This design was run with modified .lib files in place of the original ASAP7 PDK's. Gate delays, capacitances and power were changed (see the excerpt below), so these are not the results of the original ASAP7. The PDK's .lef, .gds and wire RC files are unchanged.

===== src/rtl/cc_frame_scheduler_pkg.sv =====
`default_nettype none
// ============================================================================
//  Module      : cc_frame_scheduler_pkg
//  Description : Shared types for the analysis-frame scheduler. Holds the
//                scheduler FSM state encoding and its width.
//  Revision    : 1.0  initial release
// ============================================================================
package cc_frame_scheduler_pkg;

    localparam int c_STATE_W = 2;

    // Scheduler FSM states.
    //   S_IDLE   : waiting for a frame pulse
    //   S_DELAY  : counting down before NoteFinder start
    //   S_NF_RUN : NoteFinder running, waiting for nfFinished
    //   S_LV_RUN : LinearVisualizer running, waiting for lvValid
    typedef enum logic [c_STATE_W-1:0] {
        S_IDLE   = 2'd0,
        S_DELAY  = 2'd1,
        S_NF_RUN = 2'd2,
        S_LV_RUN = 2'd3
    } sched_state_t;

endpackage : cc_frame_scheduler_pkg
`default_nettype wire


===== src/rtl/cc_frame_scheduler_led_handoff.sv =====
`default_nettype none
// ============================================================================
//  Module      : cc_led_handoff
//  Description : LED driver start tracker. Accepts a handoff event each time
//                a LinearVisualizer result becomes valid and starts the LED
//                driver without ever restarting it mid-frame. At most one
//                result is held back while the driver is busy; any further
//                result overwrites the held one and is counted as dropped.
//  Ports       : clk        in   system clock
//                rst        in   asynchronous active-low reset
//                handoff    in   1-cycle pulse, new LV result available
//                ledDone    in   1-cycle pulse, LED driver frame complete
//                ledStart   out  1-cycle pulse, LED driver start (registered)
//                ledBusy    out  LED driver currently owns a frame
//                ledDropped out  saturating count of overwritten results
//  Revision    : 1.0  initial release
// ============================================================================
module cc_led_handoff #(
    parameter int CNT_W = 8
) (
    input  logic             clk,
    input  logic             rst,
    input  logic             handoff,
    input  logic             ledDone,
    output logic             ledStart,
    output logic             ledBusy,
    output logic [CNT_W-1:0] ledDropped
);

    logic             r_busy;
    logic             r_pending;
    logic             r_start;
    logic [CNT_W-1:0] r_dropped;

    logic             w_busy_nxt;
    logic             w_pending_nxt;
    logic             w_start_nxt;
    logic             w_drop;

    always_comb begin
        w_busy_nxt    = r_busy;
        w_pending_nxt = r_pending;
        w_start_nxt   = 1'b0;
        w_drop        = 1'b0;

        if (handoff && ledDone) begin
            // The driver finishes as a new result arrives: start it straight
            // away on the newest result. A held result is superseded.
            w_start_nxt   = 1'b1;
            w_busy_nxt    = 1'b1;
            w_pending_nxt = 1'b0;
            w_drop        = r_pending;
        end else if (handoff) begin
            if (!r_busy) begin
                w_start_nxt = 1'b1;
                w_busy_nxt  = 1'b1;
            end else if (!r_pending) begin
                w_pending_nxt = 1'b1;
            end else begin
                // Held result replaced by the newer one.
                w_drop = 1'b1;
            end
        end else if (ledDone) begin
            if (r_pending) begin
                w_start_nxt   = 1'b1;
                w_pending_nxt = 1'b0;
            end else begin
                w_busy_nxt = 1'b0;
            end
        end
    end

    always_ff @(posedge clk or negedge rst) begin
        if (!rst) begin
            r_busy    <= 1'b0;
            r_pending <= 1'b0;
            r_start   <= 1'b0;
            r_dropped <= '0;
        end else begin
            r_busy    <= w_busy_nxt;
            r_pending <= w_pending_nxt;
            r_start   <= w_start_nxt;
            if (w_drop && (r_dropped != '1)) begin
                r_dropped <= r_dropped + 1'b1;
            end
        end
    end

    assign ledStart   = r_start;
    assign ledBusy    = r_busy;
    assign ledDropped = r_dropped;

endmodule : cc_led_handoff
`default_nettype wire


===== src/rtl/cc_frame_scheduler.sv =====
`default_nettype none
// ============================================================================
//  Module      : cc_frame_scheduler
//  Description : Sequences one analysis frame per FRAME_DIV DFT sample reads:
//                delayed NoteFinder start -> LinearVisualizer start -> LED
//                driver start. Frames arriving while the pipeline is busy are
//                dropped and counted. A watchdog aborts a frame whose stage
//                stalls for TIMEOUT cycles.
//  Parameters  : READ_DELAY  cycles from frame pulse to nfStart (>=1)
//                FRAME_DIV   sampleRead pulses per frame (>=1)
//                TIMEOUT     max cycles in S_NF_RUN / S_LV_RUN (>=1)
//                CNT_W       width of saturating drop/skip counters
//  Ports       : clk         in   system clock
//                rst         in   asynchronous active-low reset
//                enable      in   1 = arm new frames, 0 = drain only
//                sampleRead  in   1-cycle pulse from DFT read
//                nfFinished  in   1-cycle pulse, NoteFinder done
//                lvValid     in   1-cycle pulse, LinearVisualizer valid
//                ledDone     in   1-cycle pulse, LED driver frame complete
//                nfStart     out  1-cycle pulse, NoteFinder start
//                lvStart     out  1-cycle pulse, LinearVisualizer start
//                ledStart    out  1-cycle pulse, LED driver start
//                busy        out  FSM not idle or LED driver busy
//                state       out  current FSM state (debug)
//                nfSkipped   out  frames not started, saturating
//                ledDropped  out  LV results overwritten, saturating
//                timeoutErr  out  sticky watchdog abort flag
//  Revision    : 1.0  initial release
// ============================================================================
module cc_frame_scheduler
    import cc_frame_scheduler_pkg::*;
#(
    parameter int READ_DELAY = 4,
    parameter int FRAME_DIV  = 1,
    parameter int TIMEOUT    = 65535,
    parameter int CNT_W      = 8
) (
    input  logic                 clk,
    input  logic                 rst,
    input  logic                 enable,
    input  logic                 sampleRead,
    input  logic                 nfFinished,
    input  logic                 lvValid,
    input  logic                 ledDone,
    output logic                 nfStart,
    output logic                 lvStart,
    output logic                 ledStart,
    output logic                 busy,
    output logic [c_STATE_W-1:0] state,
    output logic [CNT_W-1:0]     nfSkipped,
    output logic [CNT_W-1:0]     ledDropped,
    output logic                 timeoutErr
);

    // ------------------------------------------------------------------
    // Counter sizing. The delay counter is loaded with READ_DELAY-2 because
    // entering S_DELAY and issuing the registered nfStart each take a cycle.
    // The watchdog counts 0..TIMEOUT-1 and aborts on the last value, so the
    // abort is visible exactly TIMEOUT cycles after entering the run state.
    // ------------------------------------------------------------------
    localparam int c_SCNT_W = (FRAME_DIV > 1)  ? $clog2(FRAME_DIV)      : 1;
    localparam int c_DLY_W  = (READ_DELAY > 2) ? $clog2(READ_DELAY - 1) : 1;
    localparam int c_WD_W   = (TIMEOUT > 1)    ? $clog2(TIMEOUT)        : 1;

    localparam logic [c_SCNT_W-1:0] c_SCNT_LAST = c_SCNT_W'(FRAME_DIV - 1);
    localparam logic [c_DLY_W-1:0]  c_DLY_LOAD  =
        c_DLY_W'((READ_DELAY > 2) ? (READ_DELAY - 2) : 0);
    localparam logic [c_WD_W-1:0]   c_WD_LAST   = c_WD_W'(TIMEOUT - 1);

    // With a one-cycle delay there is no room for S_DELAY: the frame pulse
    // itself must launch nfStart.
    localparam bit c_DIRECT_START = (READ_DELAY == 1);

    // ------------------------------------------------------------------
    // Reset: asserted asynchronously, released on a clock edge through two
    // flops so every downstream flop leaves reset in the same cycle.
    // ------------------------------------------------------------------
    logic r_rst_meta;
    logic r_rst_sync;

    always_ff @(posedge clk or negedge rst) begin
        if (!rst) begin
            r_rst_meta <= 1'b0;
            r_rst_sync <= 1'b0;
        end else begin
            r_rst_meta <= 1'b1;
            r_rst_sync <= r_rst_meta;
        end
    end

    // ------------------------------------------------------------------
    // Sample counter: the FRAME_DIV-th qualifying sampleRead is the frame
    // pulse. Dropping enable discards a partial count.
    // ------------------------------------------------------------------
    logic [c_SCNT_W-1:0] r_scnt;
    logic                w_frame;

    assign w_frame = enable && sampleRead && (r_scnt == c_SCNT_LAST);

    always_ff @(posedge clk or negedge r_rst_sync) begin
        if (!r_rst_sync) begin
            r_scnt <= '0;
        end else if (!enable) begin
            r_scnt <= '0;
        end else if (sampleRead) begin
            r_scnt <= w_frame ? '0 : (r_scnt + 1'b1);
        end
    end

    // ------------------------------------------------------------------
    // Scheduler FSM
    // ------------------------------------------------------------------
    sched_state_t        r_state;
    sched_state_t        w_state_nxt;
    logic [c_DLY_W-1:0]  r_dly;
    logic [c_DLY_W-1:0]  w_dly_nxt;
    logic [c_WD_W-1:0]   r_wd;
    logic [c_WD_W-1:0]   w_wd_nxt;
    logic                r_nf_start;
    logic                w_nf_start_nxt;
    logic                r_lv_start;
    logic                w_lv_start_nxt;
    logic                r_timeout_err;
    logic                w_timeout_nxt;
    logic                w_handoff;
    logic                w_skip;
    logic [CNT_W-1:0]    r_nf_skipped;

    // A frame pulse that finds the FSM anywhere but idle is lost.
    assign w_skip = w_frame && (r_state != S_IDLE);

    always_ff @(posedge clk or negedge r_rst_sync) begin
        if (!r_rst_sync) begin
            r_state <= S_IDLE;
        end else begin
            r_state <= w_state_nxt;
        end
    end

    always_comb begin
        w_state_nxt    = r_state;
        w_dly_nxt      = r_dly;
        // Watchdog idles at zero, so every entry into a run state starts
        // from a cleared count.
        w_wd_nxt       = '0;
        w_nf_start_nxt = 1'b0;
        w_lv_start_nxt = 1'b0;
        w_timeout_nxt  = r_timeout_err;
        w_handoff      = 1'b0;

        unique case (r_state)
            S_IDLE: begin
                if (w_frame) begin
                    if (c_DIRECT_START) begin
                        w_state_nxt    = S_NF_RUN;
                        w_nf_start_nxt = 1'b1;
                    end else begin
                        w_state_nxt = S_DELAY;
                        w_dly_nxt   = c_DLY_LOAD;
                    end
                end
            end

            S_DELAY: begin
                if (r_dly == '0) begin
                    w_state_nxt    = S_NF_RUN;
                    w_nf_start_nxt = 1'b1;
                end else begin
                    w_dly_nxt = r_dly - 1'b1;
                end
            end

            S_NF_RUN: begin
                // A finish arriving on the last watchdog cycle still counts.
                if (nfFinished) begin
                    w_state_nxt    = S_LV_RUN;
                    w_lv_start_nxt = 1'b1;
                end else if (r_wd == c_WD_LAST) begin
                    w_state_nxt   = S_IDLE;
                    w_timeout_nxt = 1'b1;
                end else begin
                    w_wd_nxt = r_wd + 1'b1;
                end
            end

            S_LV_RUN: begin
                if (lvValid) begin
                    w_state_nxt = S_IDLE;
                    w_handoff   = 1'b1;
                end else if (r_wd == c_WD_LAST) begin
                    w_state_nxt   = S_IDLE;
                    w_timeout_nxt = 1'b1;
                end else begin
                    w_wd_nxt = r_wd + 1'b1;
                end
            end

            default: begin
                w_state_nxt = S_IDLE;
            end
        endcase
    end

    always_ff @(posedge clk or negedge r_rst_sync) begin
        if (!r_rst_sync) begin
            r_dly         <= '0;
            r_wd          <= '0;
            r_nf_start    <= 1'b0;
            r_lv_start    <= 1'b0;
            r_timeout_err <= 1'b0;
            r_nf_skipped  <= '0;
        end else begin
            r_dly         <= w_dly_nxt;
            r_wd          <= w_wd_nxt;
            r_nf_start    <= w_nf_start_nxt;
            r_lv_start    <= w_lv_start_nxt;
            r_timeout_err <= w_timeout_nxt;
            if (w_skip && (r_nf_skipped != '1)) begin
                r_nf_skipped <= r_nf_skipped + 1'b1;
            end
        end
    end

    // ------------------------------------------------------------------
    // LED driver ownership
    // ------------------------------------------------------------------
    logic w_led_busy;

    cc_led_handoff #(
        .CNT_W (CNT_W)
    ) u_led_handoff (
        .clk        (clk),
        .rst        (r_rst_sync),
        .handoff    (w_handoff),
        .ledDone    (ledDone),
        .ledStart   (ledStart),
        .ledBusy    (w_led_busy),
        .ledDropped (ledDropped)
    );

    // ------------------------------------------------------------------
    // Outputs. busy is decoded purely from flops, so it carries no
    // combinational path from any input.
    // ------------------------------------------------------------------
    assign nfStart    = r_nf_start;
    assign lvStart    = r_lv_start;
    assign busy       = (r_state != S_IDLE) || w_led_busy;
    assign state      = r_state;
    assign nfSkipped  = r_nf_skipped;
    assign timeoutErr = r_timeout_err;

endmodule : cc_frame_scheduler
`default_nettype wire

===== config.mk =====
export PLATFORM = asap7
export DESIGN_NAME = cc_frame_scheduler
export DESIGN_NICKNAME = d
export VERILOG_FILES = /design/src/rtl/cc_frame_scheduler_pkg.sv /design/src/rtl/cc_frame_scheduler_led_handoff.sv /design/src/rtl/cc_frame_scheduler.sv
export SDC_FILE = /design/constraint.sdc
export NUM_CORES = 1
export LEC_CHECK = 0
export ABC_AREA = 0
export BC_NLDM_LIB_FILES = /design/modified/asap7sc7p5t_AO_RVT_FF_nldm_211120.lib /design/modified/asap7sc7p5t_INVBUF_RVT_FF_nldm_220122.lib /design/modified/asap7sc7p5t_OA_RVT_FF_nldm_211120.lib /design/modified/asap7sc7p5t_SIMPLE_RVT_FF_nldm_211120.lib /design/modified/asap7sc7p5t_SEQ_RVT_FF_nldm_220123.lib
export BUFFER_PORTS_ARGS = -buffer_cell BUFx2_ASAP7_75t_R
export CORE_MARGIN = 1.2
export CORE_UTILIZATION = 45
export CORNER = BC
export CTS_CLUSTER_SIZE = 25
export DETAILED_ROUTE_END_ITERATION = 8
export PLACE_DENSITY = 0.74
export SLEW_MARGIN = 5
export SYNTH_ARGS = -nofsm -noshare
export SYNTH_HDL_FRONTEND = slang
export SYNTH_HIERARCHICAL = 1
export SYNTH_MINIMUM_KEEP_SIZE = 0
export SYNTH_SLANG_ARGS = --single-unit

===== constraint.sdc =====
# times in ps, capacitances in fF
create_clock -name clk -period 170 [get_ports clk]
set_input_delay 34 -clock clk [delete_from_list [all_inputs] [get_ports clk]]
set_output_delay 34 -clock clk [all_outputs]
set_load 0.5 [all_outputs]

===== asap7_excerpts/config.mk =====
# Excerpt of asap7/config.mk
# The design's config.mk overrides what is set with ?=.
export DONT_USE_CELLS          = *x1p*_ASAP7* *xp*_ASAP7*
export DONT_USE_CELLS          += SDF* ICG*
export IO_PLACER_H             ?= M4
export IO_PLACER_V             ?= M5
export MIN_ROUTING_LAYER       ?= M2
export MIN_CLK_ROUTING_LAYER   ?= M4
export MAX_ROUTING_LAYER       ?= M7

===== asap7_excerpts/tech.lef =====
# Excerpt of asap7/lef/asap7_tech_1x_201209.lef
LAYER M2
  TYPE ROUTING ;
  DIRECTION HORIZONTAL ;
  WIDTH 0.018 ;
  PITCH 0.045 0.036 ;
END M2
LAYER M3
  TYPE ROUTING ;
  DIRECTION VERTICAL ;
  PITCH 0.036 ;
  WIDTH 0.018 ;
END M3
LAYER M4
  TYPE ROUTING ;
  DIRECTION HORIZONTAL ;
  PITCH 0.048 ;
  WIDTH 0.024 ;
END M4
LAYER M5
  TYPE ROUTING ;
  DIRECTION VERTICAL ;
  PITCH 0.048 ;
  WIDTH 0.024 ;
END M5
LAYER M6
  TYPE ROUTING ;
  DIRECTION HORIZONTAL ;
  PITCH 0.064 ;
  WIDTH 0.032 ;
END M6
LAYER M7
  TYPE ROUTING ;
  DIRECTION VERTICAL ;
  PITCH 0.064 ;
  WIDTH 0.032 ;
  TYPE ROUTING ;
  DIRECTION VERTICAL ;
END M7
# Excerpt of asap7/lef/asap7sc7p5t_28_R_1x_220121a.lef
SITE asap7sc7p5t
  CLASS CORE ;
  SIZE 0.054 BY 0.270 ;
END asap7sc7p5t

===== asap7_excerpts/setRC.tcl =====
# Excerpt of asap7/setRC.tcl
# kohm/um and fF/um, for estimates until the routed wires are extracted.
set_layer_rc -layer M2 -resistance 4.62311E-02 -capacitance 1.84542E-01
set_layer_rc -layer M3 -resistance 3.63251E-02 -capacitance 1.53955E-01
set_layer_rc -layer M4 -resistance 2.03083E-02 -capacitance 1.89434E-01
set_layer_rc -layer M5 -resistance 1.93005E-02 -capacitance 1.71593E-01
set_layer_rc -layer M6 -resistance 1.18619E-02 -capacitance 1.76146E-01
set_layer_rc -layer M7 -resistance 1.25311E-02 -capacitance 1.47030E-01
set_wire_rc -signal -resistance 3.23151E-02 -capacitance 1.73323E-01
set_wire_rc -clock -resistance 5.13971E-02 -capacitance 1.44549E-01

===== asap7_excerpts/modified/cells.lib =====
/* modified .lib: these are not the original PDK's values */
/* An excerpt, not the whole library; the values are the modified ones that the flow read. Cells:
   for some kinds of gate, the type with the most total area after synthesis of run 1. It also
   covers part of the worst setup path after synthesis of run 1. Some of that path's arcs have their
   delay table, with only the index points near the path's slews and loads. The other tables are
   samples, cut to their first index points. Units and nominal conditions, the same in each file,
   are given once. Everything else is left out. */
/* /design/modified/asap7sc7p5t_AO_RVT_FF_nldm_211120.lib (modified) */
library (asap7sc7p5t_AO_RVT_FF_nldm_211120) {
  delay_model : table_lookup;
  capacitive_load_unit (1,ff);
  leakage_power_unit : "1pW";
  time_unit : "1ps";
  voltage_unit : "1V";
  nom_voltage : 0.77;
  lu_table_template (delay_template_7x7_x1) {
    variable_1 : input_net_transition;
    variable_2 : total_output_net_capacitance;
  }
  cell (AO21x1_ASAP7_75t_R) {
    area : 0.08748;
    leakage_power () {
      value : 69.7128;
    }
    pin (Y) {
      direction : output;
      function : "(A1 * A2) + (B)";
      max_capacitance : 46.08;
      timing () {
        related_pin : "A1";
        timing_sense : positive_unate;
        timing_type : combinational;
        cell_rise (delay_template_7x7_x1) {
          index_1 ("5, 10, 20");
          index_2 ("0.72, 1.44, 2.88");
          values ( \
            "8.36774, 9.91141, 12.6764", \
            "8.96356, 10.5097, 13.271", \
            "9.95003, 11.5245, 14.3152" \
          );
        }
      }
    }
    pin (A1) {
      direction : input;
      capacitance : 0.539407;
      rise_capacitance : 0.539407;
      fall_capacitance : 0.532089;
    }
    pin (A2) {
      direction : input;
      capacitance : 0.551731;
      rise_capacitance : 0.551731;
      fall_capacitance : 0.551581;
    }
    pin (B) {
      direction : input;
      capacitance : 0.551983;
      rise_capacitance : 0.545332;
      fall_capacitance : 0.551983;
    }
  }
}
/* /design/modified/asap7sc7p5t_INVBUF_RVT_FF_nldm_220122.lib (modified) */
library (asap7sc7p5t_INVBUF_RVT_FF_nldm_211120) {
  lu_table_template (delay_template_7x7_x1) {
    variable_1 : input_net_transition;
    variable_2 : total_output_net_capacitance;
  }
  power_lut_template (power_template_7x7_x1) {
    variable_1 : input_transition_time;
    variable_2 : total_output_net_capacitance;
  }
  cell (BUFx2_ASAP7_75t_R) {
    area : 0.0729;
    leakage_power () {
      value : 52.1872;
    }
    pin (Y) {
      direction : output;
      function : "A";
      max_capacitance : 92.16;
      timing () {
        related_pin : "A";
        timing_sense : positive_unate;
        timing_type : combinational;
        cell_rise (delay_template_7x7_x1) {
          index_1 ("5, 10");
          index_2 ("1.44, 2.88, 5.76");
          values ( \
            "8.9831, 10.6021, 13.4728", \
            "10.0625, 11.6773, 14.5498" \
          );
        }
      }
    }
    pin (A) {
      direction : input;
      capacitance : 0.715532;
      rise_capacitance : 0.715532;
      fall_capacitance : 0.715115;
    }
  }
  cell (INVx1_ASAP7_75t_R) {
    area : 0.04374;
    leakage_power () {
      value : 19.2436;
    }
    pin (Y) {
      direction : output;
      function : "!A";
      max_capacitance : 46.08;
      timing () {
        related_pin : "A";
        timing_sense : negative_unate;
        timing_type : combinational;
        cell_rise (delay_template_7x7_x1) {
          index_1 ("5, 10, 20");
          index_2 ("0.72, 1.44");
          values ( \
            "3.34624, 4.6186", \
            "4.2985, 5.70207", \
            "5.64612, 7.51049" \
          );
        }
      }
      internal_power () {
        related_pin : "A";
        rise_power (power_template_7x7_x1) {
          index_1 ("5, 10");
          index_2 ("0.72, 1.44, 2.88");
          values ( \
            "0.101474, 0.104509, 0.106999", \
            "0.0977022, 0.0995287, 0.101377" \
          );
        }
      }
    }
    pin (A) {
      direction : input;
      capacitance : 0.772599;
      rise_capacitance : 0.772556;
      fall_capacitance : 0.772599;
    }
  }
}
/* /design/modified/asap7sc7p5t_OA_RVT_FF_nldm_211120.lib (modified) */
library (asap7sc7p5t_OA_RVT_FF_nldm_211120) {
  lu_table_template (delay_template_7x7_x1) {
    variable_1 : input_net_transition;
    variable_2 : total_output_net_capacitance;
  }
  cell (OAI21x1_ASAP7_75t_R) {
    area : 0.11664;
    leakage_power () {
      value : 79.6699;
    }
    pin (Y) {
      direction : output;
      function : "(!A1 * !A2) + (!B)";
      max_capacitance : 46.08;
      timing () {
        related_pin : "A1";
        timing_sense : negative_unate;
        timing_type : combinational;
        cell_rise (delay_template_7x7_x1) {
          index_1 ("5, 10");
          index_2 ("0.72, 1.44, 2.88");
          values ( \
            "4.95567, 6.20103, 8.61055", \
            "5.93419, 7.16001, 9.57691" \
          );
        }
      }
    }
    pin (A1) {
      direction : input;
      capacitance : 1.48705;
      rise_capacitance : 1.48705;
      fall_capacitance : 1.4699;
    }
    pin (A2) {
      direction : input;
      capacitance : 1.2947;
      rise_capacitance : 1.29313;
      fall_capacitance : 1.2947;
    }
    pin (B) {
      direction : input;
      capacitance : 1.65467;
      rise_capacitance : 1.65392;
      fall_capacitance : 1.65467;
    }
  }
}
/* /design/modified/asap7sc7p5t_SIMPLE_RVT_FF_nldm_211120.lib (modified) */
library (asap7sc7p5t_SIMPLE_RVT_FF_nldm_250407) {
  lu_table_template (delay_template_7x7) {
    variable_1 : input_net_transition;
    variable_2 : total_output_net_capacitance;
  }
  power_lut_template (power_template_7x7) {
    variable_1 : input_transition_time;
    variable_2 : total_output_net_capacitance;
  }
  cell (AND2x4_ASAP7_75t_R) {
    area : 0.1458;
    pin (Y) {
      direction : output;
      function : "(A * B)";
      max_capacitance : 184.32;
      timing () {
        related_pin : "B";
        timing_sense : positive_unate;
        timing_type : combinational;
        cell_rise (delay_template_7x7) {
          index_1 ("5, 10, 20");
          index_2 ("2.88, 5.76, 11.52");
          values ( \
            "7.72706, 9.09986, 11.4735", \
            "8.52847, 9.89912, 12.2727", \
            "9.94647, 11.3252, 13.698" \
          );
        }
      }
    }
    pin (A) {
      direction : input;
      capacitance : 1.01546;
      rise_capacitance : 1.01546;
      fall_capacitance : 0.995112;
    }
    pin (B) {
      direction : input;
      capacitance : 0.97857;
      rise_capacitance : 0.976833;
      fall_capacitance : 0.97857;
    }
  }
  cell (AND3x1_ASAP7_75t_R) {
    area : 0.08748;
    cell_leakage_power : 48.3617;
    leakage_power () {
      value : 48.3617;
    }
    pin (Y) {
      direction : output;
      function : "(A * B * C)";
      max_capacitance : 46.08;
      internal_power () {
        related_pin : "C";
        rise_power (power_template_7x7) {
          index_1 ("5, 10");
          index_2 ("0.72, 1.44, 2.88");
          values ( \
            "0.267973, 0.27525, 0.284031", \
            "0.260071, 0.267269, 0.276078" \
          );
        }
      }
    }
    pin (A) {
      direction : input;
      capacitance : 0.58799;
      rise_capacitance : 0.58718;
      fall_capacitance : 0.58799;
    }
    pin (B) {
      direction : input;
      capacitance : 0.551202;
      rise_capacitance : 0.551202;
      fall_capacitance : 0.541148;
    }
    pin (C) {
      direction : input;
      capacitance : 0.580875;
      rise_capacitance : 0.580875;
      fall_capacitance : 0.57013;
    }
  }
  cell (NAND2x1_ASAP7_75t_R) {
    area : 0.08748;
    cell_leakage_power : 63.5298;
    leakage_power () {
      value : 63.5298;
    }
    pin (Y) {
      direction : output;
      function : "(!A) + (!B)";
      max_capacitance : 46.08;
      timing () {
        related_pin : "A";
        timing_sense : negative_unate;
        timing_type : combinational;
        cell_rise (delay_template_7x7) {
          index_1 ("5, 10");
          index_2 ("0.72, 1.44");
          values ( \
            "5.19581, 6.53732", \
            "6.29397, 7.64349" \
          );
        }
      }
    }
    pin (A) {
      direction : input;
      capacitance : 1.18688;
      rise_capacitance : 1.18688;
      fall_capacitance : 1.14984;
    }
    pin (B) {
      direction : input;
      capacitance : 1.1886;
      rise_capacitance : 1.18683;
      fall_capacitance : 1.1886;
    }
  }
  cell (NOR2x1_ASAP7_75t_R) {
    area : 0.08748;
    cell_leakage_power : 39.9094;
    leakage_power () {
      value : 39.9094;
    }
    pin (Y) {
      direction : output;
      function : "(!A * !B)";
      max_capacitance : 46.08;
      timing () {
        related_pin : "A";
        timing_sense : negative_unate;
        timing_type : combinational;
        cell_rise (delay_template_7x7) {
          index_1 ("5, 10, 20");
          index_2 ("0.72, 1.44");
          values ( \
            "4.66781, 5.96741", \
            "5.50625, 6.84733", \
            "6.58643, 8.18536" \
          );
        }
      }
    }
    pin (A) {
      direction : input;
      capacitance : 1.43806;
      rise_capacitance : 1.38963;
      fall_capacitance : 1.43806;
    }
    pin (B) {
      direction : input;
      capacitance : 1.45753;
      rise_capacitance : 1.45753;
      fall_capacitance : 1.45494;
    }
  }
  cell (OR4x1_ASAP7_75t_R) {
    area : 0.10206;
    cell_leakage_power : 50.5347;
    leakage_power () {
      value : 50.5347;
    }
    pin (Y) {
      direction : output;
      function : "(A) + (B) + (C) + (D)";
      max_capacitance : 46.08;
    }
    pin (A) {
      direction : input;
      capacitance : 0.827732;
      rise_capacitance : 0.827732;
      fall_capacitance : 0.825779;
    }
    pin (B) {
      direction : input;
      capacitance : 0.773193;
      rise_capacitance : 0.758701;
      fall_capacitance : 0.773193;
    }
    pin (C) {
      direction : input;
      capacitance : 0.771541;
      rise_capacitance : 0.755579;
      fall_capacitance : 0.771541;
    }
    pin (D) {
      direction : input;
      capacitance : 0.794358;
      rise_capacitance : 0.777004;
      fall_capacitance : 0.794358;
    }
  }
  cell (OR5x1_ASAP7_75t_R) {
    area : 0.11664;
    pin (Y) {
      direction : output;
      function : "(A) + (B) + (C) + (D) + (E)";
      max_capacitance : 46.08;
      timing () {
        related_pin : "E";
        timing_sense : positive_unate;
        timing_type : combinational;
        cell_fall (delay_template_7x7) {
          index_1 ("20, 40");
          index_2 ("1.44, 2.88");
          values ( \
            "32.5318, 37.0685", \
            "34.6372, 39.1786" \
          );
        }
      }
    }
    pin (A) {
      direction : input;
      capacitance : 0.714848;
      rise_capacitance : 0.714848;
      fall_capacitance : 0.712449;
    }
    pin (B) {
      direction : input;
      capacitance : 0.658322;
      rise_capacitance : 0.643966;
      fall_capacitance : 0.658322;
    }
    pin (C) {
      direction : input;
      capacitance : 0.655797;
      rise_capacitance : 0.640744;
      fall_capacitance : 0.655797;
    }
    pin (D) {
      direction : input;
      capacitance : 0.656309;
      rise_capacitance : 0.640086;
      fall_capacitance : 0.656309;
    }
    pin (E) {
      direction : input;
      capacitance : 0.707678;
      rise_capacitance : 0.690422;
      fall_capacitance : 0.707678;
    }
  }
  cell (TIEHIx1_ASAP7_75t_R) {
    area : 0.04374;
    cell_leakage_power : 0.536205;
    leakage_power () {
      value : 0.536205;
    }
    pin (H) {
      direction : output;
      function : "1";
    }
  }
  cell (XNOR2x2_ASAP7_75t_R) {
    area : 0.16038;
    cell_leakage_power : 84.9008;
    leakage_power () {
      value : 84.9008;
    }
    pin (Y) {
      direction : output;
      function : "(A * B) + (!A * !B)";
      max_capacitance : 92.16;
    }
    pin (A) {
      direction : input;
      capacitance : 0.941549;
      rise_capacitance : 0.935972;
      fall_capacitance : 0.941549;
    }
    pin (B) {
      direction : input;
      capacitance : 0.882476;
      rise_capacitance : 0.882476;
      fall_capacitance : 0.798849;
    }
  }
  cell (XOR2x2_ASAP7_75t_R) {
    area : 0.16038;
    pin (Y) {
      direction : output;
      function : "(A * !B) + (!A * B)";
      max_capacitance : 92.16;
      timing () {
        related_pin : "B";
        timing_sense : non_unate;
        timing_type : combinational;
        cell_rise (delay_template_7x7) {
          index_1 ("10, 20");
          index_2 ("1.44, 2.88");
          values ( \
            "17.2666, 19.0521", \
            "19.2796, 21.0635" \
          );
        }
      }
    }
    pin (A) {
      direction : input;
      capacitance : 0.866369;
      rise_capacitance : 0.799286;
      fall_capacitance : 0.866369;
    }
    pin (B) {
      direction : input;
      capacitance : 0.941114;
      rise_capacitance : 0.941114;
      fall_capacitance : 0.935424;
    }
  }
}
/* /design/modified/asap7sc7p5t_SEQ_RVT_FF_nldm_220123.lib (modified) */
library (asap7sc7p5t_SEQ_RVT_FF_nldm_220123) {
  lu_table_template (delay_template_7x7) {
    variable_1 : input_net_transition;
    variable_2 : total_output_net_capacitance;
  }
  power_lut_template (passive_power_template_7x1) {
    variable_1 : input_transition_time;
  }
  cell (DFFASRHQNx1_ASAP7_75t_R) {
    area : 0.37908;
    leakage_power () {
      value : 192.578;
    }
    pin (QN) {
      direction : output;
      function : "IQN";
      max_capacitance : 46.08;
      timing () {
        related_pin : "CLK";
        timing_sense : non_unate;
        timing_type : rising_edge;
        cell_fall (delay_template_7x7) {
          index_1 ("5, 10, 20");
          index_2 ("1.44, 2.88, 5.76, 11.52");
          values ( \
            "27.0953, 31.3269, 37.7812, 48.1902", \
            "28.1252, 32.3573, 38.8097, 49.2183", \
            "29.9985, 34.2364, 40.6891, 51.0959" \
          );
        }
      }
    }
    pin (CLK) {
      direction : input;
      capacitance : 0.583656;
      rise_capacitance : 0.583656;
      fall_capacitance : 0.583431;
      internal_power () {
        when : "(!D * !RESETN * !SETN * !QN)";
        rise_power (passive_power_template_7x1) {
          index_1 ("5, 10, 20");
          values ( \
            "0.24753, 0.243948, 0.240479" \
          );
        }
      }
    }
    pin (D) {
      direction : input;
      capacitance : 0.723178;
      rise_capacitance : 0.723178;
      fall_capacitance : 0.719793;
    }
    pin (RESETN) {
      direction : input;
      capacitance : 0.931374;
      rise_capacitance : 0.931374;
      fall_capacitance : 0.928351;
    }
    pin (SETN) {
      direction : input;
      capacitance : 1.35077;
      rise_capacitance : 1.34805;
      fall_capacitance : 1.35077;
    }
    ff (IQN,IQNN) {
      clear : "!SETN";
      clocked_on : "CLK";
      next_state : "!D";
      preset : "!RESETN";
    }
  }
}

Results with the modified .lib:
; Use of the excerpt's cells after synthesis of run 1
[synth_cell_usage]
columns = lib_cell, count, total_area_um2
row1 = DFFASRHQNx1, 45, 17.059
row2 = INVx1, 36, 1.575
row3 = AND3x1, 14, 1.225
row4 = AO21x1, 13, 1.137
row5 = NAND2x1, 12, 1.050
row6 = OR4x1, 10, 1.021
row7 = XNOR2x2, 6, 0.962
row8 = OAI21x1, 8, 0.933
row9 = XOR2x2, 4, 0.642
row10 = NOR2x1, 7, 0.612
row11 = OR5x1, 3, 0.350
row12 = AND2x4, 1, 0.146
row13 = BUFx2, 2, 0.146
row14 = TIEHIx1, 2, 0.087
row15 = types not in the excerpt (15), 51, 5.409
row16 = all cells, 214, 32.353

; Slew, load and delay along the worst setup path after synthesis of run 1
; No wires, ideal clock.
[synth_launch]
kind = register to register
launch_clock_arrival_ps = 0.0
[synth_path_arcs]
columns = lib_cell, arc, edges, input_slew_ps, output_load_fF, cell_delay_ps, out_arrival_ps
row1 = DFFASRHQNx1, CLK -> QN, rise -> fall, 0.0, 5.74, 36.7, 36.7
row2 = OR5x2, C -> Y, fall -> fall, 27.0, 5.88, 44.4, 81.1
row3 = OR5x1, E -> Y, fall -> fall, 22.8, 2.77, 37.0, 118.1
row4 = XOR2x2, B -> Y, fall -> rise, 19.5, 0.98, 18.6, 136.7
row5 = AND2x4, B -> Y, rise -> rise, 5.3, 0.72, 6.7, 143.5
[synth_capture]
t_arrival_ps = 143.5
required_time_ps = 160.4
setup_slack_ps = 16.9

Results with the modified .lib:
==> results of run 1 <==
-- synth_stat cells --
library cell / instances / area share
AND2x2: 10 / 0.027
AND2x4: 1 / 0.0045
AND3x1: 14 / 0.038
AND4x1: 2 / 0.0063
AND5x1: 1 / 0.0036
AO211x2: 1 / 0.0072
AO21x1: 13 / 0.035
AO22x1: 1 / 0.0041
AOI21x1: 3 / 0.011
AOI22x1: 1 / 0.0045
BUFx2: 2 / 0.0045
DFFASRHQNx1: 45 / 0.53
INVx1: 36 / 0.049
NAND2x1: 12 / 0.032
NAND3x1: 1 / 0.0050
NOR2x1: 7 / 0.019
OA211x2: 6 / 0.022
OA21x2: 6 / 0.019
OAI21x1: 8 / 0.029
OR2x2: 4 / 0.011
OR3x1: 9 / 0.024
OR3x4: 2 / 0.0081
OR4x1: 10 / 0.032
OR4x2: 3 / 0.011
OR5x1: 3 / 0.011
OR5x2: 1 / 0.0041
TIEHIx1: 2 / 0.0027
XNOR2x2: 6 / 0.030
XOR2x2: 4 / 0.020
-- registers in the layout (all words and copies together) (netlist names), 2 cells and up --
| register | count |
|---|---|
| nfSkipped | 8 |
| r_dly | 2 |
| r_wd | 16 |
| state | 2 |
| u_led_handoff/ledDropped | 8 |
-- cell type report --
class / instances / share of cell area
Timing Repair Buffer: 33 / 0.0628
Tap cell: 60 / 0.0448
Tie cell: 46 / 0.0516
Inverter: 36 / 0.0404
Clock inverter: 1 / 0.00187
Sequential cell: 45 / 0.437
Multi-Input combinational cell: 129 / 0.346
Clock buffer: 7 / 0.0157
-- worst min-delay path by stage --
| stage | end | depth (start not counted) |
|---|---|---|
| finish | r_rst_meta | 2 |
| global route | r_rst_sync | 2 |
| CTS | r_rst_meta | 2 |
| detailed placement | r_rst_sync | 1 |
| global placement | r_rst_sync | 1 |
| floorplan | r_rst_sync | 1 |
-- worst register-to-register path, stage delays in order (launching register included) --
cell	delay [ps]
DFFASRHQNx1	42
OR5x2	38
OR5x1	36
XOR2x2	19
AND2x4	7
-- layer usage --
metal	vias to the layer above	GRT usage
M2	1208	0.121
M6	0	0
M1	838	-
M7	-	0
M3	91	0.112
M4	22	0.0173
M5	0	0.0175
-- logic make-up (layout without fill, tap and decap cells) --
family | Yosys count | after routing | synth area share
AND/OR/NAND/NOR | 80 | 80 | 0.236
flip-flops | 45 | 45 | 0.527
buffers and inverters | 38 | 77 | 0.0532
other | 2 | 46 | 0.00270
AO/OA/AOI/OAI | 39 | 39 | 0.131
XOR/XNOR | 10 | 10 | 0.0496
-- stage by stage --
step	area [um2]	power (mW)
6_report	39.0	0.982
5_1_grt	39.0	1.03
4_1_cts	39.0	0.990
3_5_place_dp	38.3	0.785
3_3_place_gp	38.3	0.780
2_1_floorplan	34.3	0.698
-- power by group through the flow --
stage	Combinational [mW]	Clock (mW)	Sequential, mW
after floorplan	0.317	0	0.380
after global placement	0.380	0	0.401
after detailed placement	0.383	0	0.403
after CTS	0.385	0.210	0.395
after global routing	0.406	0.218	0.402
final	0.381	0.206	0.394
==> results.toml, run 1 <==
[clock_tree]
post_cts_resized = 0
cts_buffers = 5
cts_buffer_depth = 2
cts_htree_levels = 2
clock_sinks = 45
cts_tree = "done"
clkSlewWorstSetupHoldPaths_ps = 22
ctsRootBufferMaster = "BUFx2"
cts_setup_buffers = 0
cts_hold_buf = 1
clock_latency_ps = 29

[setup_path]
r2r_cells = 4
r2r-start = "r_wd[0]"
worstPathCellList = "OR5x2 > OR5x1 > XOR2x2 > AND2x4"
crit_end = "r_wd[9]"
crit_arrival_ps = 170
critical-path-top-delay-family = "simple AND/OR/NAND/NOR gates"
path_buf_inv = 0
crit_path_top_delay_cell = "DFFASRHQNx1"
worst_r2r_endpoint = "r_wd[9]"
worstPathRequired_ps = 191
start_kind = "register"
endpoint_kind = "register"
cp_max_fo = 7
cp-startpoint = "r_wd[0]"
crit_type = "register to register"
slowest_delay_ps = 42
crit_cells = 4
rrSetupSlack_ps = 21

[sta]
finClkSkew_ps = 3.58
fin_setup_tns_ps = 0
rsz0062_at_grt = "no"
min_period_ps = 149
setup_viol = 0
fin_ws_ps = 20.6
worst_pin_slew_ps = 89.5
hold_slack_ps = 5.67
slew_viol_final = 0
max_freq_ghz = 6.69
finalHoldViolCount = 0
period_share = 0.879
slew-limit-headroom = 0.720

[drt]
dr_wl_m4_um = 28
drt_iter0_drc = 35
wl_per_cell_um = 1.43
ant_nets = 0
wl_m2_um = 212
drc = 0
via_per_inst = 6.05
top_layer = "M5"
drt_wl_total_um = 512
dr.pass1.iters = 4
vias = 2159
wl_m3_um = 252

[placement]
dp_hpwl_um = 390
io_buffers = 29
dp_slack_ps = 23.3
gp_congestion = 0.593
place_inst = 348

[pwr]
seq_power_share = 0.402
p_leak_nw = 15.2
ir_drop_mv = 6.33
p_per_area_nw_per_um2 = 25200
combPwrFrac = 0.389
p_int_mw = 0.546
power.share.clock = 0.210
switching_share = 0.444
p_sw_mw = 0.436

[finish]
diodes = 0
n_fill_cell = 367
layout-drive-gt1-share = 0.286
layout_common_cells = "TIEHIx1, DFFASRHQNx1, INVx1, BUFx2, AND3x1"
multiInputGateArea_um2 = 13.5
final_cells = 357
nets = 303
final_common_cell = "TIEHIx1"
area_growth_syn_to_layout_pct = 20.6
final_core_util = 0.572
final-seq-area_um2 = 17.1

[run]
maxCapViolations = 0

[synth]
synth_seq_cells = 45
synth_cell_types = 29
synth.avg_cell_area_um2 = 0.151
ys_seq_area_frac = 0.527
syn_inst = 214
ys_warn_count = 33
syn_area_um2 = 32.4

[global_route]
overflow = 0
grt_pass1_vias = 2076
grt.total_usage = 0.0551
grt_start_max_net_pins = 44
grt_pass1_wl_um = 893

[floorplan]
fp.dieW_um = 10.9
die_y_um = 10.9
core_um2 = 68.2
io_pins = 30
die_area_um2 = 118
rows = 30
initial_core_util = 0.474

[status]
status = "finished clean"

[worst_hold_path]
min_path_type = "primary input to async pin"
No activity file was read; power rests on OpenSTA's default activity.
==> inputs of run 2 (changes only) <==
- ABC_AREA: 0 -> 1
- PLACE_DENSITY: 0.74 -> 0.73
Results with the modified .lib:
==> results.toml, run 2 <==
[pwr]
seq_power_share = 0.348
p_leak_nw = 16.9
p_sw_mw = 0.455
combPwrFrac = 0.450
p_int_mw = 0.519
p_per_area_nw_per_um2 = 22200
switching_share = 0.467
ir_drop_mv = 5.67
power.share.clock = 0.202

[setup_path]
crit_arrival_ps = 108
endpoint_kind = "output pin"
worstPathCellList = "AND2x2 > INVx1 > OR2x2 > BUFx2"
cp-startpoint = "state[1]"
crit_type = "register to output pin"
crit_path_top_delay_cell = "DFFASRHQNx1"
cp_max_fo = 4
worstPathRequired_ps = 136
r2r-start = "state[0]"
start_kind = "register"
rrSetupSlack_ps = 48
slowest_delay_ps = 35
worst_r2r_endpoint = "u_led_handoff/ledDropped[5]"
r2r_cells = 7
crit_end = "busy"

[global_route]
grt_pass1_vias = 2208
grt_start_max_net_pins = 28
overflow = 0
grt_pass1_wl_um = 971
grt.total_usage = 0.0536

[synth]
synth_common_cells = "INVx1, DFFASRHQNx1, AND3x1, NAND2x1, NOR2x1"
ys_async_sr_fraction = 1.00
ys_seq_area_frac = 0.453
ys_warn_count = 33
synth_top_area_frac = 0.453
synthTopCellsByArea = "DFFASRHQNx1, AND3x1, INVx1"
syn_area_um2 = 37.6
synth_most_common_cell = "INVx1"
synth_cell_types = 26
synth_top_area_cell = "DFFASRHQNx1"
yosys_most_used_dff = "DFFASRHQNx1"
synth.avg_cell_area_um2 = 0.138
syn_inst = 272
synth_seq_cells = 45

[finish]
final_common_cell = "INVx1"
diodes = 0
layout-drive-gt1-share = 0.260
largest_register_ffs = 16
layout_common_cells = "INVx1, TIEHIx1, DFFASRHQNx1"
regMostFlops = "r_wd"
nets = 357
final_cells = 416
n_fill_cell = 464
area_growth_syn_to_layout_pct = 16.7

[placement]
gp_congestion = 0.528
io_buffers = 29
place_inst = 408
dp_hpwl_um = 431

[clock_tree]
clock_sinks = 45
clock_latency_ps = 29
post_cts_resized = 0
ctsRootBufferMaster = "BUFx2"
cts_buffer_depth = 2
cts_tree = "done"
cts_setup_buffers = 0
cts_htree_levels = 2
cts_buffers = 5
cts_hold_buf = 1
clkSlewWorstSetupHoldPaths_ps = 22

[run]
maxCapViolations = 0

[drt]
wl_per_cell_um = 1.31
vias = 2363
drc = 0
drt_iter0_drc = 41
drt_wl_total_um = 547
dr.pass1.iters = 2
via_per_inst = 5.68
ant_nets = 0

[sta]
period_share = 0.836
max_freq_ghz = 7.03
setup_viol = 0
slew-limit-headroom = 0.744
slew_viol_final = 0
fin_setup_tns_ps = 0
hold_slack_ps = 5.93
finalHoldViolCount = 0
worst_pin_slew_ps = 82.0
rsz0062_at_grt = "no"
min_period_ps = 142
finClkSkew_ps = 3.18

[floorplan]
fp.dieW_um = 11.5
die_y_um = 11.5
initial_core_util = 0.466
io_pins = 30
die_area_um2 = 133
rows = 33
core_um2 = 80.8

[worst_hold_path]
min_path_type = "primary input to async pin"

[status]
status = "finished clean"
==> run 2: worst min path at each step <==
stage | depth (start not counted) | start | endpoint
after floorplan | 1 | r_rst_meta | r_rst_sync
after global placement | 1 | r_rst_meta | r_rst_sync
after detailed placement | 1 | r_rst_meta | r_rst_sync
after CTS | 2 | rst | r_rst_meta
after global routing | 2 | rst | r_rst_meta
final | 2 | rst | r_rst_meta
==> run 2: per-stage QoR <==
stage          instance area, um2  total power, mW   util  worst slack [ps]
6_report                     43.9            0.974  0.544              27.8
4_1_cts                      43.9            0.985  0.544              27.1
2_1_floorplan                39.6            0.717      -              59.5
3_3_place_gp                 43.3            0.785  0.535              54.1
3_5_place_dp                 43.3            0.789  0.535              52.4
5_1_grt                      43.9             1.02  0.544              22.8
==> run 2: layout make-up <==
type / instances / area, um2 / share of cell area
tie: 46 / 2.01 / 0.0458
sequential: 45 / 17.1 / 0.388
multi-input combinational: 162 / 17.3 / 0.394
clock buffer: 7 / 0.612 / 0.0139
timing repair buffer: 31 / 2.33 / 0.0531
tap: 66 / 1.92 / 0.0438
inverter: 59 / 2.68 / 0.0610
==> run 2: cell families after synthesis <==
kind of cell,Yosys count,synth area share
buffers and inverters,63,0.0844
other,2,0.00232
AND/OR/NAND/NOR,103,0.279
flip-flops,45,0.453
AO/OA/AOI/OAI,48,0.133
XOR/XNOR,11,0.0476
==> run 2: worst max-delay path, delay by kind of cell, from the launching register on <==
kind                   cells  cell delay, ps
buffers and inverters      2              17
DFF                        1              35
and+or+nand+nor            2              27
==> run 2: power groups by stage <==
stage / Clock, mW / Sequential (mW) / Combinational (mW)
4_1_cts: 0.201 / 0.340 / 0.444
6_report: 0.197 / 0.339 / 0.439
3_3_place_gp: 0 / 0.345 / 0.440
3_5_place_dp: 0 / 0.346 / 0.443
2_1_floorplan: 0 / 0.340 / 0.376
5_1_grt: 0.212 / 0.344 / 0.468
==> run 2: per-layer routing <==
layer,track usage,vias to the layer above,routed length [um]
M1,-,952,-
M2,0.124,1296,225
M3,0.104,95,263
M4,0.0213,20,45
M5,0.0131,0,13
M6,0,0,0
M7,0,-,0
